--- src/rtl/day20_arb.sv ---
// rtl/day20_arb.sv - round-robin arbiter sharing the day20 memory port between NUM_REQ requesters
module day20_arb #(
  parameter int NUM_REQ = 4,
  parameter int ADDR_W  = 8,
  parameter int TIMEOUT = 16
) (
  input  logic                      clk,
  input  logic                      reset,
  input  logic [NUM_REQ-1:0]        req_i,
  input  logic [NUM_REQ-1:0]        we_i,
  input  logic [NUM_REQ*ADDR_W-1:0] addr_i,
  input  logic [NUM_REQ*32-1:0]     wdata_i,
  output logic [NUM_REQ-1:0]        gnt_o,
  output logic [NUM_REQ-1:0]        done_o,
  output logic [31:0]               rd_data_o,
  output logic                      err_o,
  output logic                      mem_req_o,
  output logic                      mem_we_o,
  output logic [ADDR_W-1:0]         mem_addr_o,
  output logic [31:0]               mem_wdata_o,
  input  logic                      mem_ready_i,
  input  logic                      mem_rd_valid_i,
  input  logic [31:0]               mem_rd_data_i
);

  localparam int IW = (NUM_REQ > 1) ? $clog2(NUM_REQ) : 1;
  localparam int CW = $clog2(TIMEOUT);
  localparam logic [IW:0]   NUM_W    = (IW+1)'(NUM_REQ);
  localparam logic [IW-1:0] IDX_LAST = IW'(NUM_REQ - 1);
  localparam logic [CW-1:0] CNT_LAST = CW'(TIMEOUT - 1);

  typedef enum logic [1:0] {
    IDLE,
    ISSUE,
    WAIT_RD
  } state_t;

  state_t              state;
  logic [IW-1:0]       ptr;
  logic [IW-1:0]       idx;
  logic [CW-1:0]       cnt;

  logic [ADDR_W-1:0]   addr_arr  [NUM_REQ];
  logic [31:0]         wdata_arr [NUM_REQ];

  logic [NUM_REQ-1:0]  elig;
  logic                found;
  logic [IW-1:0]       sel_idx;
  logic [IW:0]         sum;
  logic [IW-1:0]       cand;
  logic [NUM_REQ-1:0]  idx_onehot;
  logic [IW-1:0]       ptr_next;

  for (genvar k = 0; k < NUM_REQ; k++) begin : g_unpack
    assign addr_arr[k]  = addr_i[k*ADDR_W +: ADDR_W];
    assign wdata_arr[k] = wdata_i[k*32 +: 32];
  end

  // A requester whose grant pulse is on the output right now still has req_i high; skip it.
  always_comb begin
    elig    = req_i & ~gnt_o;
    found   = 1'b0;
    sel_idx = '0;
    sum     = '0;
    cand    = '0;
    for (int i = 0; i < NUM_REQ; i++) begin
      sum = {1'b0, ptr} + (IW+1)'(i);
      if (sum >= NUM_W) begin
        sum = sum - NUM_W;
      end
      cand = sum[IW-1:0];
      if (!found && elig[cand]) begin
        found   = 1'b1;
        sel_idx = cand;
      end
    end
  end

  assign idx_onehot = NUM_REQ'(1) << idx;
  assign ptr_next   = (idx == IDX_LAST) ? '0 : idx + 1'b1;

  always_ff @(posedge clk or negedge reset) begin
    if (!reset) begin
      state       <= IDLE;
      ptr         <= '0;
      idx         <= '0;
      cnt         <= '0;
      gnt_o       <= '0;
      done_o      <= '0;
      err_o       <= 1'b0;
      rd_data_o   <= '0;
      mem_req_o   <= 1'b0;
      mem_we_o    <= 1'b0;
      mem_addr_o  <= '0;
      mem_wdata_o <= '0;
    end else begin
      gnt_o  <= '0;
      done_o <= '0;
      err_o  <= 1'b0;
      case (state)
        IDLE: begin
          if (found) begin
            idx         <= sel_idx;
            mem_req_o   <= 1'b1;
            mem_we_o    <= we_i[sel_idx];
            mem_addr_o  <= addr_arr[sel_idx];
            mem_wdata_o <= wdata_arr[sel_idx];
            state       <= ISSUE;
          end
        end
        ISSUE: begin
          if (mem_ready_i) begin
            mem_req_o <= 1'b0;
            gnt_o     <= idx_onehot;
            ptr       <= ptr_next;
            if (mem_we_o) begin
              done_o <= idx_onehot;
              state  <= IDLE;
            end else begin
              cnt   <= '0;
              state <= WAIT_RD;
            end
          end
        end
        WAIT_RD: begin
          // Returned data takes precedence over a timeout landing in the same cycle.
          if (mem_rd_valid_i) begin
            rd_data_o <= mem_rd_data_i;
            done_o    <= idx_onehot;
            state     <= IDLE;
          end else if (cnt == CNT_LAST) begin
            rd_data_o <= 32'hDEAD_BEEF;
            done_o    <= idx_onehot;
            err_o     <= 1'b1;
            state     <= IDLE;
          end else begin
            cnt <= cnt + 1'b1;
          end
        end
        default: state <= IDLE;
      endcase
    end
  end

endmodule
--- config.mk ---
export PLATFORM = asap7
export DESIGN_NAME = day20_arb
export DESIGN_NICKNAME = d
export VERILOG_FILES = /design/src/rtl/day20_arb.sv
export SDC_FILE = /design/constraint.sdc
export NUM_CORES = 1
export LEC_CHECK = 0
export ABC_AREA = 1
export BUFFER_PORTS_ARGS = -buffer_cell BUFx3_ASAP7_75t_R
export CELL_PAD_IN_SITES_DETAIL_PLACEMENT = 0
export CELL_PAD_IN_SITES_GLOBAL_PLACEMENT = 1
export CORE_MARGIN = 1.5
export CORE_UTILIZATION = 36
export CORNER = BC
export CTS_BUF_LIST = BUFx4_ASAP7_75t_R BUFx8_ASAP7_75t_R
export CTS_CLUSTER_SIZE = 25
export DETAILED_ROUTE_END_ITERATION = 10
export PLACE_DENSITY = 0.84
export REMOVE_ABC_BUFFERS = 1
export SYNTH_ARGS = -nofsm -noshare
export SYNTH_HDL_FRONTEND = slang
export SYNTH_SLANG_ARGS = --single-unit
--- constraint.sdc ---
# times in ps, capacitances in fF
create_clock -name clk -period 260 [get_ports clk]
set_clock_uncertainty 5 [all_clocks]
set_input_delay 39 -clock clk [delete_from_list [all_inputs] [get_ports clk]]
set_output_delay 39 -clock clk [all_outputs]
set_load 2 [all_outputs]
==> impl_metrics.yaml, run 1 <==
floorplan:
  io_pins: 287
  core_sq_um: 277
  die_h_um: 19.8
  rows: 61
  start_util_pct: 36.9
  die_area_sq_um: 393
  die_w_um: 19.8
sta:
  period_share_pct: 103
  hold_ws_ps: 1.52
  fin_crit_ps: 267
  timing.slew.headroom_pct: 72.2
  final_max_slew_viol_count: 0
  worst_pin_slew_ps: 88.8
  hold_violations: 0
  setup_ws_ps: -7.48
  grt_setup_unrepaired: "true"
  setup_viol: 39
  fmaxAchievable_ghz: 3.74
setup_path:
  crit_required_ps: 293
  r2r_slack_ps: -7
  crit_type: "reg2reg"
  startpoint: "ptr[0]"
  cp-end-kind: "flop"
  crit_path_start_kind: "flop"
  r2r-start: "ptr[0]"
  worstPathArrival_ps: 300
  critPathMaxFanout: 27
clock_network:
  cts_buffer_depth: 2
  cts.clk_slew.worst_paths_ps: 20
  htree_levels: 3
  cts_root_buf: "BUFx4"
  cts_tree: "built"
  numCtsBuffers: 9
  worstSkewPairLatency_ps: 50
  cts.sinks: 93
synthesis:
  synth-simple-area-share_pct: 18.9
  postSynthCellCount: 859
  async_flop_share_pct: 100
  synth-main-ff-cell: "DFFASRHQNx1"
  synthAdderAreaFrac_pct: 0
  synthDistinctLibCells: 31
  synth_seq_cells: 93
  synth_comb_area_leader: "compound AO/OA/AOI/OAI gates"
  syn_avg_cell_area_sq_um: 0.119
  ys.warnings.count: 1
  synth_compound_area_share_pct: 31.2
  syn-cell-area_sq_um: 102
  seq_area_frac_synth_pct: 34.5
  synth_xor_area_share_pct: 0.329
placed_design:
  numPortBuffers: 286
  placed_cells: 1366
  place_congestion: 0.568
  place_ws_ps: -5.75
  dp_hpwl_mm: 2.34
finish:
  layout_commonest_cell: "BUFx3"
  fin_util_pct: 52.0
  post_layout_nonfiller_instances: 1428
  syn_to_final_growth_pct: 41.0
  layout_common_cells: "316 x BUFx3, 231 x INVx1, 163 x AOI21x1, 93 x DFFASRHQNx1, 93 x TIEHIx1"
  final_nets: 1505
  drive_gt1_share_pct: 35.5
  antennaDiodeCount: 0
power_and_ir_drop:
  p_leak_nw: 78.1
  ir_drop_v: 0.0138
  power_density_mw_per_mm2: 41400
  finalPower_mw: 5.96
flow_run:
  drv_cap: 0
global_routing:
  grt_max_degree: 46
  grt_first_pass_wirelength_mm: 4.39
  overflow: 0
  grt_pass1_vias: 8166
  grt_usage_pct: 8.84
route:
  wl_mm: 2.87
  ant_nets: 0
  drc: 0
  drtIter0Drc: 84
  avgRoutedWirePerCell_um: 2.01
  vias: 8624
  via_per_inst: 6.04
  drt_first_pass_iters: 4
min_path:
  hp-class: "in2async"
status:
  status: "finished, violations left"
  violations: "setup timing"
-- worst max-delay path: stages, from the launching register on --
cell and delay [ps]:
DFFASRHQNx1 44, BUFx6f 19, BUFx6f 18, XOR2x1 21, OAI21x1 12, NAND2x1 16, OAI21x1 12, NAND2x2 18
BUFx6f 23, AND3x1 28, OAI21x1 9, AOI21x1 8
-- cells by family (layout without fill, tap and decap cells) --
| kind of cell | count (synthesis) | count (layout) |
|---|---|---|
| buf+inv | 288 | 642 |
| compound gates | 267 | 267 |
| simple gates | 208 | 209 |
| flops | 93 | 93 |
| xor+xnor | 2 | 2 |
| other cells | 1 | 93 |
-- per-stage QoR --
| step | instance area, sq um | setup TNS [ps] |
|---|---|---|
| after floorplan | 101 | -13555 |
| after global placement | 137 | -16.7 |
| after detailed placement | 137 | -94.1 |
| after CTS | 144 | -115 |
| after global routing | 144 | -462 |
| final | 144 | -129 |
-- registers in the layout, indices dropped and copies added (netlist names) --
| signal | flops |
|---|---|
| mem_wdata_o | 32 |
| rd_data_o | 32 |
| err_o | 1 |
| ptr | 2 |
| cnt | 4 |
| state | 2 |
| idx | 2 |
| mem_we_o | 1 |
| mem_req_o | 1 |
| mem_addr_o | 8 |
| gnt_o | 4 |
| done_o | 4 |
-- repair_timing --
item | in CTS | in global routing
endpoints found under the hold margin | 65 | 0
gates cloned | 6 | 0
resized for setup | 27 | 7
pin swaps | 11 | 9
setup endpoints to repair | 41 | 41
setup buffers | 4 | 1
hold buffers | 35 | 0
-- report_power, final --
group          internal [mW]  leakage [nW]  switching [mW]
clock network          0.116          1.22           0.202
registers              0.902          11.0           0.157
logic                   2.02          65.9            2.55
total                   3.04          78.1            2.91
-- layout make-up --
cell class                      count  area, sq um
Fill cell                        1497          133
Clock buffer                       10         1.09
Tap cell                          122         3.56
Inverter                          233         10.3
Clock inverter                      6        0.729
Multi-Input combinational cell    478         52.2
Tie cell                           93         4.07
Timing Repair Buffer              393         36.8
Sequential cell                    93         35.3
-- synthesized netlist by cell type, types with 2 or more instances --
cell	instances	area share [%]
BUFx3	22	1.9
BUFx2	22	1.6
NAND3x1	10	1.6
NAND2x2	3	0.43
OR2x2	2	0.17
AOI22x1	24	3.4
AND2x2	33	2.8
DFFASRHQNx1	93	35
OAI21x1	60	6.9
AO21x1	7	0.60
NOR2x2	3	0.43
AOI21x1	163	19
OA21x2	2	0.20
AO22x1	8	1.0
BUFx4f	7	0.80
NOR2x1	57	4.9
BUFx6f	3	0.43
AND3x1	49	4.2
NAND2x1	49	4.2
INVx1	231	9.9
-- final timing paths --
| kind | to | cells after the start |
|---|---|---|
| min in group clk | mem_wdata_o[29] | 5 |
| min | rd_data_o[12] | 2 |
| min reg2reg | rd_data_o[15] | 1 |
| max | mem_addr_o[6] | 11 |
| max reg2reg | mem_addr_o[6] | 11 |
| max in group asynchronous | mem_wdata_o[25] | 3 |
-- layer usage --
layer / up-vias / global-route usage [%] / wire length, um
M2: 4457 / 20.3 / 1050
M6: 0 / 0 / 0
M3: 596 / 14.7 / 1150
M5: 2 / 2.98 / 156
M4: 123 / 6.02 / 515
M1: 3446 / - / -
M7: - / 0 / 0
No activity file was read; power rests on OpenSTA's default activity.
==> inputs of run 2 (changes only) <==
--- a/config.mk
+++ b/config.mk
@@ -5,17 +5,16 @@
 export SDC_FILE = /design/constraint.sdc
 export NUM_CORES = 1
 export LEC_CHECK = 0
-export ABC_AREA = 1
 export BUFFER_PORTS_ARGS = -buffer_cell BUFx3_ASAP7_75t_R
 export CELL_PAD_IN_SITES_DETAIL_PLACEMENT = 0
 export CELL_PAD_IN_SITES_GLOBAL_PLACEMENT = 1
 export CORE_MARGIN = 1.5
-export CORE_UTILIZATION = 36
+export CORE_UTILIZATION = 38
 export CORNER = BC
 export CTS_BUF_LIST = BUFx4_ASAP7_75t_R BUFx8_ASAP7_75t_R
 export CTS_CLUSTER_SIZE = 25
 export DETAILED_ROUTE_END_ITERATION = 10
-export PLACE_DENSITY = 0.84
+export PLACE_DENSITY = 0.87
 export REMOVE_ABC_BUFFERS = 1
 export SYNTH_ARGS = -nofsm -noshare
 export SYNTH_HDL_FRONTEND = slang
==> constraint.sdc (replaced) <==
# times in ps, capacitances in fF
create_clock -name clk -period 280 [get_ports clk]
set_clock_uncertainty 5 [all_clocks]
set_input_delay 42 -clock clk [delete_from_list [all_inputs] [get_ports clk]]
set_output_delay 42 -clock clk [all_outputs]
set_load 2 [all_outputs]
==> run 2 against run 1 <==
The run now ends clean; sequential share of layout area grew 6.1 points; setup slack improved by 9.1 ps; final area down 20%; critical path type unchanged; critical endpoint is now mem_wdata_o[23]; largest cell class unchanged; largest power group unchanged.
==> impl_metrics.yaml, run 2 <==
global_routing:
  grt_max_degree: 83
  grt_first_pass_wirelength_mm: 3.76
  overflow: 0
  grt_usage_pct: 9.70
  grt_pass1_vias: 6815
power_and_ir_drop:
  pwr-share-seq_pct: 30.0
  clockPowerShare_pct: 9.5
  switching_share_pct: 39.5
  ir_drop_v: 0.00843
  pwr-share-comb_pct: 60.5
  p_leak_nw: 61.2
  finalPower_mw: 3.06
  p_switching_mw: 1.21
  power_density_mw_per_mm2: 26600
  p_int_mw: 1.85
setup_path:
  crit_type: "reg2reg"
  slowest_stage: "DFFASRHQNx1"
  regToRegEndpoint: "mem_wdata_o[23]"
  crit_required_ps: 320
  r2r-start: "ptr[1]"
  crit_path_start_kind: "flop"
  critPathMaxFanout: 82
  cp-end-kind: "flop"
  r2r_cells: 7
  critical-path-max-stage-delay_ps: 65
  r2r_slack_ps: 2
  startpoint: "ptr[1]"
  endpoint: "mem_wdata_o[23]"
  crit_chain: "INVx3 > AND2x2 > AOI221x1 > BUFx24 > AND3x1 > OA21x2 > AO221x1"
  worstPathArrival_ps: 319
sta:
  setup_viol: 0
  fmaxAchievable_ghz: 3.59
  final_max_slew_viol_count: 0
  grt_setup_unrepaired: "false"
  fin_crit_ps: 278
  setup_tns_ps: 0
  period_share_pct: 99.4
  worst_pin_slew_ps: 157
  hold_violations: 0
  timing.slew.headroom_pct: 51.0
floorplan:
  die_h_um: 17.6
  core_sq_um: 208
  die_area_sq_um: 309
  rows: 53
  io_pins: 287
  die_w_um: 17.6
  start_util_pct: 38.9
finish:
  antennaDiodeCount: 0
  seqCellArea_sq_um: 35.3
  drive_gt1_share_pct: 44.9
  post_layout_nonfiller_instances: 1104
  syn_to_final_growth_pct: 42.3
  layout_commonest_cell: "BUFx3"
  multi_input_area_sq_um: 35.7
  layout_common_cells: "296 x BUFx3, 118 x INVx1, 94 x AND3x1, 93 x DFFASRHQNx1, 93 x TIEHIx1"
  final_nets: 1197
  final.fill_count: 1160
  reg_top3: "mem_wdata_o x32, rd_data_o x32, mem_addr_o x8"
placed_design:
  numPortBuffers: 286
  dp_hpwl_mm: 1.92
  placed_cells: 1054
  place_congestion: 0.558
clock_network:
  worstSkewPairLatency_ps: 50
  cts.clk_slew.worst_paths_ps: 23
  postCtsSetupBuffers: 0
  htree_levels: 3
  cts_tree: "built"
  cts_buffer_depth: 2
  cts_root_buf: "BUFx4"
  numCtsBuffers: 9
  cts.repair.resized: 0
  cts_hold_buffers: 34
  cts.sinks: 93
route:
  vias: 7442
  via_per_inst: 6.74
  wl_m3_mm: 1.03
  drtIter0Drc: 168
  avgRoutedWirePerCell_um: 2.31
  drc: 0
  drt_first_pass_iters: 4
  wl_mm: 2.55
  wl_m2_um: 861
  wl_m4_um: 500
  ant_nets: 0
synthesis:
  synth_top_cell_area_share_pct: 43.6
  synth_seq_cells: 93
  postSynthCellCount: 603
  synth-main-ff-cell: "DFFASRHQNx1"
  seq_area_frac_synth_pct: 43.6
  yosysTopAreaCell: "DFFASRHQNx1"
  synthTopCellsByArea: "DFFASRHQNx1 44%, AND3x1 10%, OA21x2 8.6%"
  synthDistinctLibCells: 30
  yosysMostFrequentCell: "INVx1"
  syn_avg_cell_area_sq_um: 0.134
  async_flop_share_pct: 100
  syn-cell-area_sq_um: 80.9
  ys_top_cells_by_count: "118 x INVx1, 94 x AND3x1, 93 x DFFASRHQNx1"
  ys.warnings.count: 1
flow_run:
  drv_cap: 0
min_path:
  hp-class: "in2async"
status:
  status: "complete, no violations"
## run 2: cell types whose count changed in the layout (fill, tap and decap cells not counted), moves of 34 or more
cell     before  now
AOI21x1     163    1
INVx1       231  118
OA21x2        2   68
OAI21x1      60    2
AO21x1        7   57
NOR2x1       53    4
AND3x1       49   94
NAND2x1      46   12
## run 2: critical path: cells and delay by family (launching register included)
family / cells / cell delay [ps]
flops: 1 / 65
buf+inv: 2 / 44
simple gates: 2 / 50
compound gates: 3 / 62
## run 2: logic make-up after synthesis
logic type / synth area share (%)
other: 0.0541
buffers and inverters: 12.2
AOI/OAI and AO/OA: 29.6
and+or+nand+nor: 14.4
xor gates and xnor gates: 0.198
DFF: 43.6
## run 2: power groups by stage
stage	clock, mW	combinational, mW	sequential [mW]
final	0.290	1.85	0.921
after global routing	0.308	1.94	0.932
after CTS	0.294	1.86	0.921
after detailed placement	0	1.84	0.936
after global placement	0	1.83	0.931
after floorplan	0	1.29	0.922
## run 2: cell type report
class,count,share of cell area (%)
multi-input cells,338,31.0
flip-flops and latches,93,30.6
repair buffers,339,26.0
inverters,119,4.55
tie cells,93,3.53
well taps,106,2.68
clock buffers,10,0.886
clock inverters,6,0.671
## run 2: worst min path at each step
stage / start / end / slack, ps / cells past startpoint
global placement: rd_data_o[21] / rd_data_o[21] / 33 / 1
finish: reset / rd_data_o[21] / 0.5 / 1
floorplan: reset / cnt[0] / 20 / 0
detailed placement: rd_data_o[21] / rd_data_o[21] / 33 / 1
global route: reset / rd_data_o[21] / 0.3 / 1
CTS: reset / rd_data_o[30] / 3 / 1
## run 2: metal layers
layer | part of all wire (%) | GRT usage, % | vias to the layer above
M6 | 0 | 0 | 0
M3 | 40 | 16.5 | 632
M1 | - | - | 2768
M5 | 6.2 | 3.84 | 2
M4 | 20 | 7.88 | 146
M2 | 34 | 20.2 | 3894
M7 | 0 | 0 | -
## run 2: per-stage QoR
| stage | worst slack [ps] | hold WS [ps] | utilization, % | area [sq um] |
|---|---|---|---|---|
| after floorplan | -333 | 20.1 | - | 80.3 |
| final | 1.59 | 0.492 | 55.4 | 115 |
| after CTS | 33.9 | 3.32 | 55.4 | 115 |
| after global placement | 41.6 | 33.1 | 53.3 | 111 |
| after detailed placement | 37.8 | 33.3 | 53.3 | 111 |
| after global routing | 6.49 | 0.256 | 55.4 | 115 |
==> inputs of run 3 (changes only) <==
--- a/config.mk
+++ b/config.mk
@@ -9,12 +9,12 @@
 export CELL_PAD_IN_SITES_DETAIL_PLACEMENT = 0
 export CELL_PAD_IN_SITES_GLOBAL_PLACEMENT = 1
 export CORE_MARGIN = 1.5
-export CORE_UTILIZATION = 38
+export CORE_UTILIZATION = 41
 export CORNER = BC
 export CTS_BUF_LIST = BUFx4_ASAP7_75t_R BUFx8_ASAP7_75t_R
 export CTS_CLUSTER_SIZE = 25
 export DETAILED_ROUTE_END_ITERATION = 10
-export PLACE_DENSITY = 0.87
+export PLACE_DENSITY = 0.93
 export REMOVE_ABC_BUFFERS = 1
 export SYNTH_ARGS = -nofsm -noshare
 export SYNTH_HDL_FRONTEND = slang
==> constraint.sdc (replaced) <==
# times in ps, capacitances in fF
create_clock -name clk -period 350 [get_ports clk]
set_clock_uncertainty 5 [all_clocks]
set_input_delay 52.5 -clock clk [delete_from_list [all_inputs] [get_ports clk]]
set_output_delay 52.5 -clock clk [all_outputs]
set_load 2 [all_outputs]
==> run 3 against run 2 <==
Via count fell by 4.3%; hold slack better by 3.3 ps; combinational power down 22%; largest cell class unchanged.
==> impl_metrics.yaml, run 3 (synthesis results as in run 2) <==
flow_run:
  drv_cap: 0
sta:
  final_max_slew_viol_count: 0
  hold_violations: 0
  fmaxAchievable_ghz: 3.35
  timing.slew.headroom_pct: 33.1
  hold_ws_ps: 3.76
  grt_setup_unrepaired: "false"
  period_share_pct: 85.2
  fin_crit_ps: 298
  worst_pin_slew_ps: 214
  setup_viol: 0
finish:
  multi_input_area_sq_um: 35.7
  antennaDiodeCount: 0
  reg_top3: "mem_wdata_o x32, rd_data_o x32, mem_addr_o x8"
  final_nets: 1154
  post_layout_nonfiller_instances: 1057
  drive_gt1_share_pct: 42.4
  final.fill_count: 1078
  seqCellArea_sq_um: 35.3
  layout_common_cells: "289 x BUFx3, 118 x INVx1, 94 x AND3x1, 93 x DFFASRHQNx1, 93 x TIEHIx1"
  layout_commonest_cell: "BUFx3"
  syn_to_final_growth_pct: 37.4
clock_network:
  postCtsSetupBuffers: 0
  cts_root_buf: "BUFx4"
  cts.clk_slew.worst_paths_ps: 20
  htree_levels: 3
  worstSkewPairLatency_ps: 48
  numCtsBuffers: 9
  cts.sinks: 93
  cts.repair.resized: 0
  cts_hold_buffers: 0
  cts_tree: "built"
  cts_buffer_depth: 2
route:
  ant_nets: 0
  drtIter0Drc: 219
  avgRoutedWirePerCell_um: 2.27
  drt_first_pass_iters: 4
  vias: 7119
  via_per_inst: 6.74
  wl_mm: 2.40
  drc: 0
placed_design:
  numPortBuffers: 286
  place_congestion: 0.574
  dp_hpwl_mm: 1.85
  placed_cells: 1041
setup_path:
  r2r-start: "ptr[1]"
  worstPathArrival_ps: 338
  crit_type: "reg2reg"
  crit_required_ps: 390
  startpoint: "ptr[1]"
  crit_path_start_kind: "flop"
  cp-end-kind: "flop"
  critPathMaxFanout: 82
floorplan:
  die_h_um: 17.0
  core_sq_um: 193
  die_area_sq_um: 291
  start_util_pct: 42.0
  die_w_um: 17.0
  io_pins: 287
  rows: 51
power_and_ir_drop:
  switching_share_pct: 39.2
  p_switching_uw: 944
  ir_drop_v: 0.00847
  pwr-share-seq_pct: 30.6
  p_leak_nw: 58.4
  pwr-share-comb_pct: 59.8
  power_density_mw_per_mm2: 21700
  clockPowerShare_pct: 9.6
  p_int_mw: 1.47
min_path:
  hp-class: "in2async"
global_routing:
  grt_usage_pct: 9.83
  grt_max_degree: 83
  grt_pass1_vias: 6614
  overflow: 0
  grt_first_pass_wirelength_mm: 3.55
status:
  status: "complete, no violations"
-- run 3: cell count changes in the layout (fill, tap and decap cells not counted), sizes merged --
cell,delta
BUF,-42
CKINVDC,-1
-- run 3: worst paths after layout --
| path | end | slack [ps] | cells past startpoint |
|---|---|---|---|
| min in group clk | rd_data_o[15] | 7 | 3 |
| max reg2reg | mem_wdata_o[4] | 52 | 7 |
| min reg2reg | rd_data_o[23] | 33 | 1 |
| min | ptr[0] | 4 | 1 |
| max in group asynchronous | mem_wdata_o[19] | 254 | 2 |
| max | mem_wdata_o[4] | 52 | 7 |
-- run 3: power groups by stage --
stage	combinational (mW)	clock (mW)	sequential, mW
floorplan	1.03	0	0.737
global placement	1.43	0	0.747
detailed placement	1.44	0	0.750
CTS	1.44	0.234	0.738
global route	1.51	0.246	0.747
finish	1.44	0.231	0.738
-- run 3: final cells by class --
type,count,area share [%]
multi-input cells,338,32.1
tie cells,93,3.66
clock inverters,5,0.367
flip-flops and latches,93,31.7
repair buffers,296,23.7
well taps,102,2.68
clock buffers,11,1.08
inverters,119,4.71
-- run 3: metal layers --
metal	part of all wire [%]	GRT usage (%)	wire [um]
M7	0	0	0
M6	0	0	0
M5	6.9	4.38	166
M4	19	7.79	463
M3	40	16.1	961
M2	34	21.1	812
-- run 3: critical path: stages, from the launching register on --
cell         delay, ps
DFFASRHQNx1         65
INVx3               12
AND2x2              18
AOI221x1            20
BUFx6f              26
AND3x1              36
AO21x1              16
AO222x2             30
-- run 3: stage by stage --
stage / cell area [sq um] / setup TNS (ps) / power (mW) / utilization [%] / worst slack [ps]
2_1_floorplan: 80.3 / -10787 / 1.77 / - / -263
3_3_place_gp: 110 / 0 / 2.18 / 56.9 / 95.2
3_5_place_dp: 110 / 0 / 2.19 / 56.9 / 94.5
4_1_cts: 111 / 0 / 2.41 / 57.7 / 99.5
5_1_grt: 111 / 0 / 2.50 / 57.7 / 62.7
6_report: 111 / 0 / 2.41 / 57.7 / 51.7
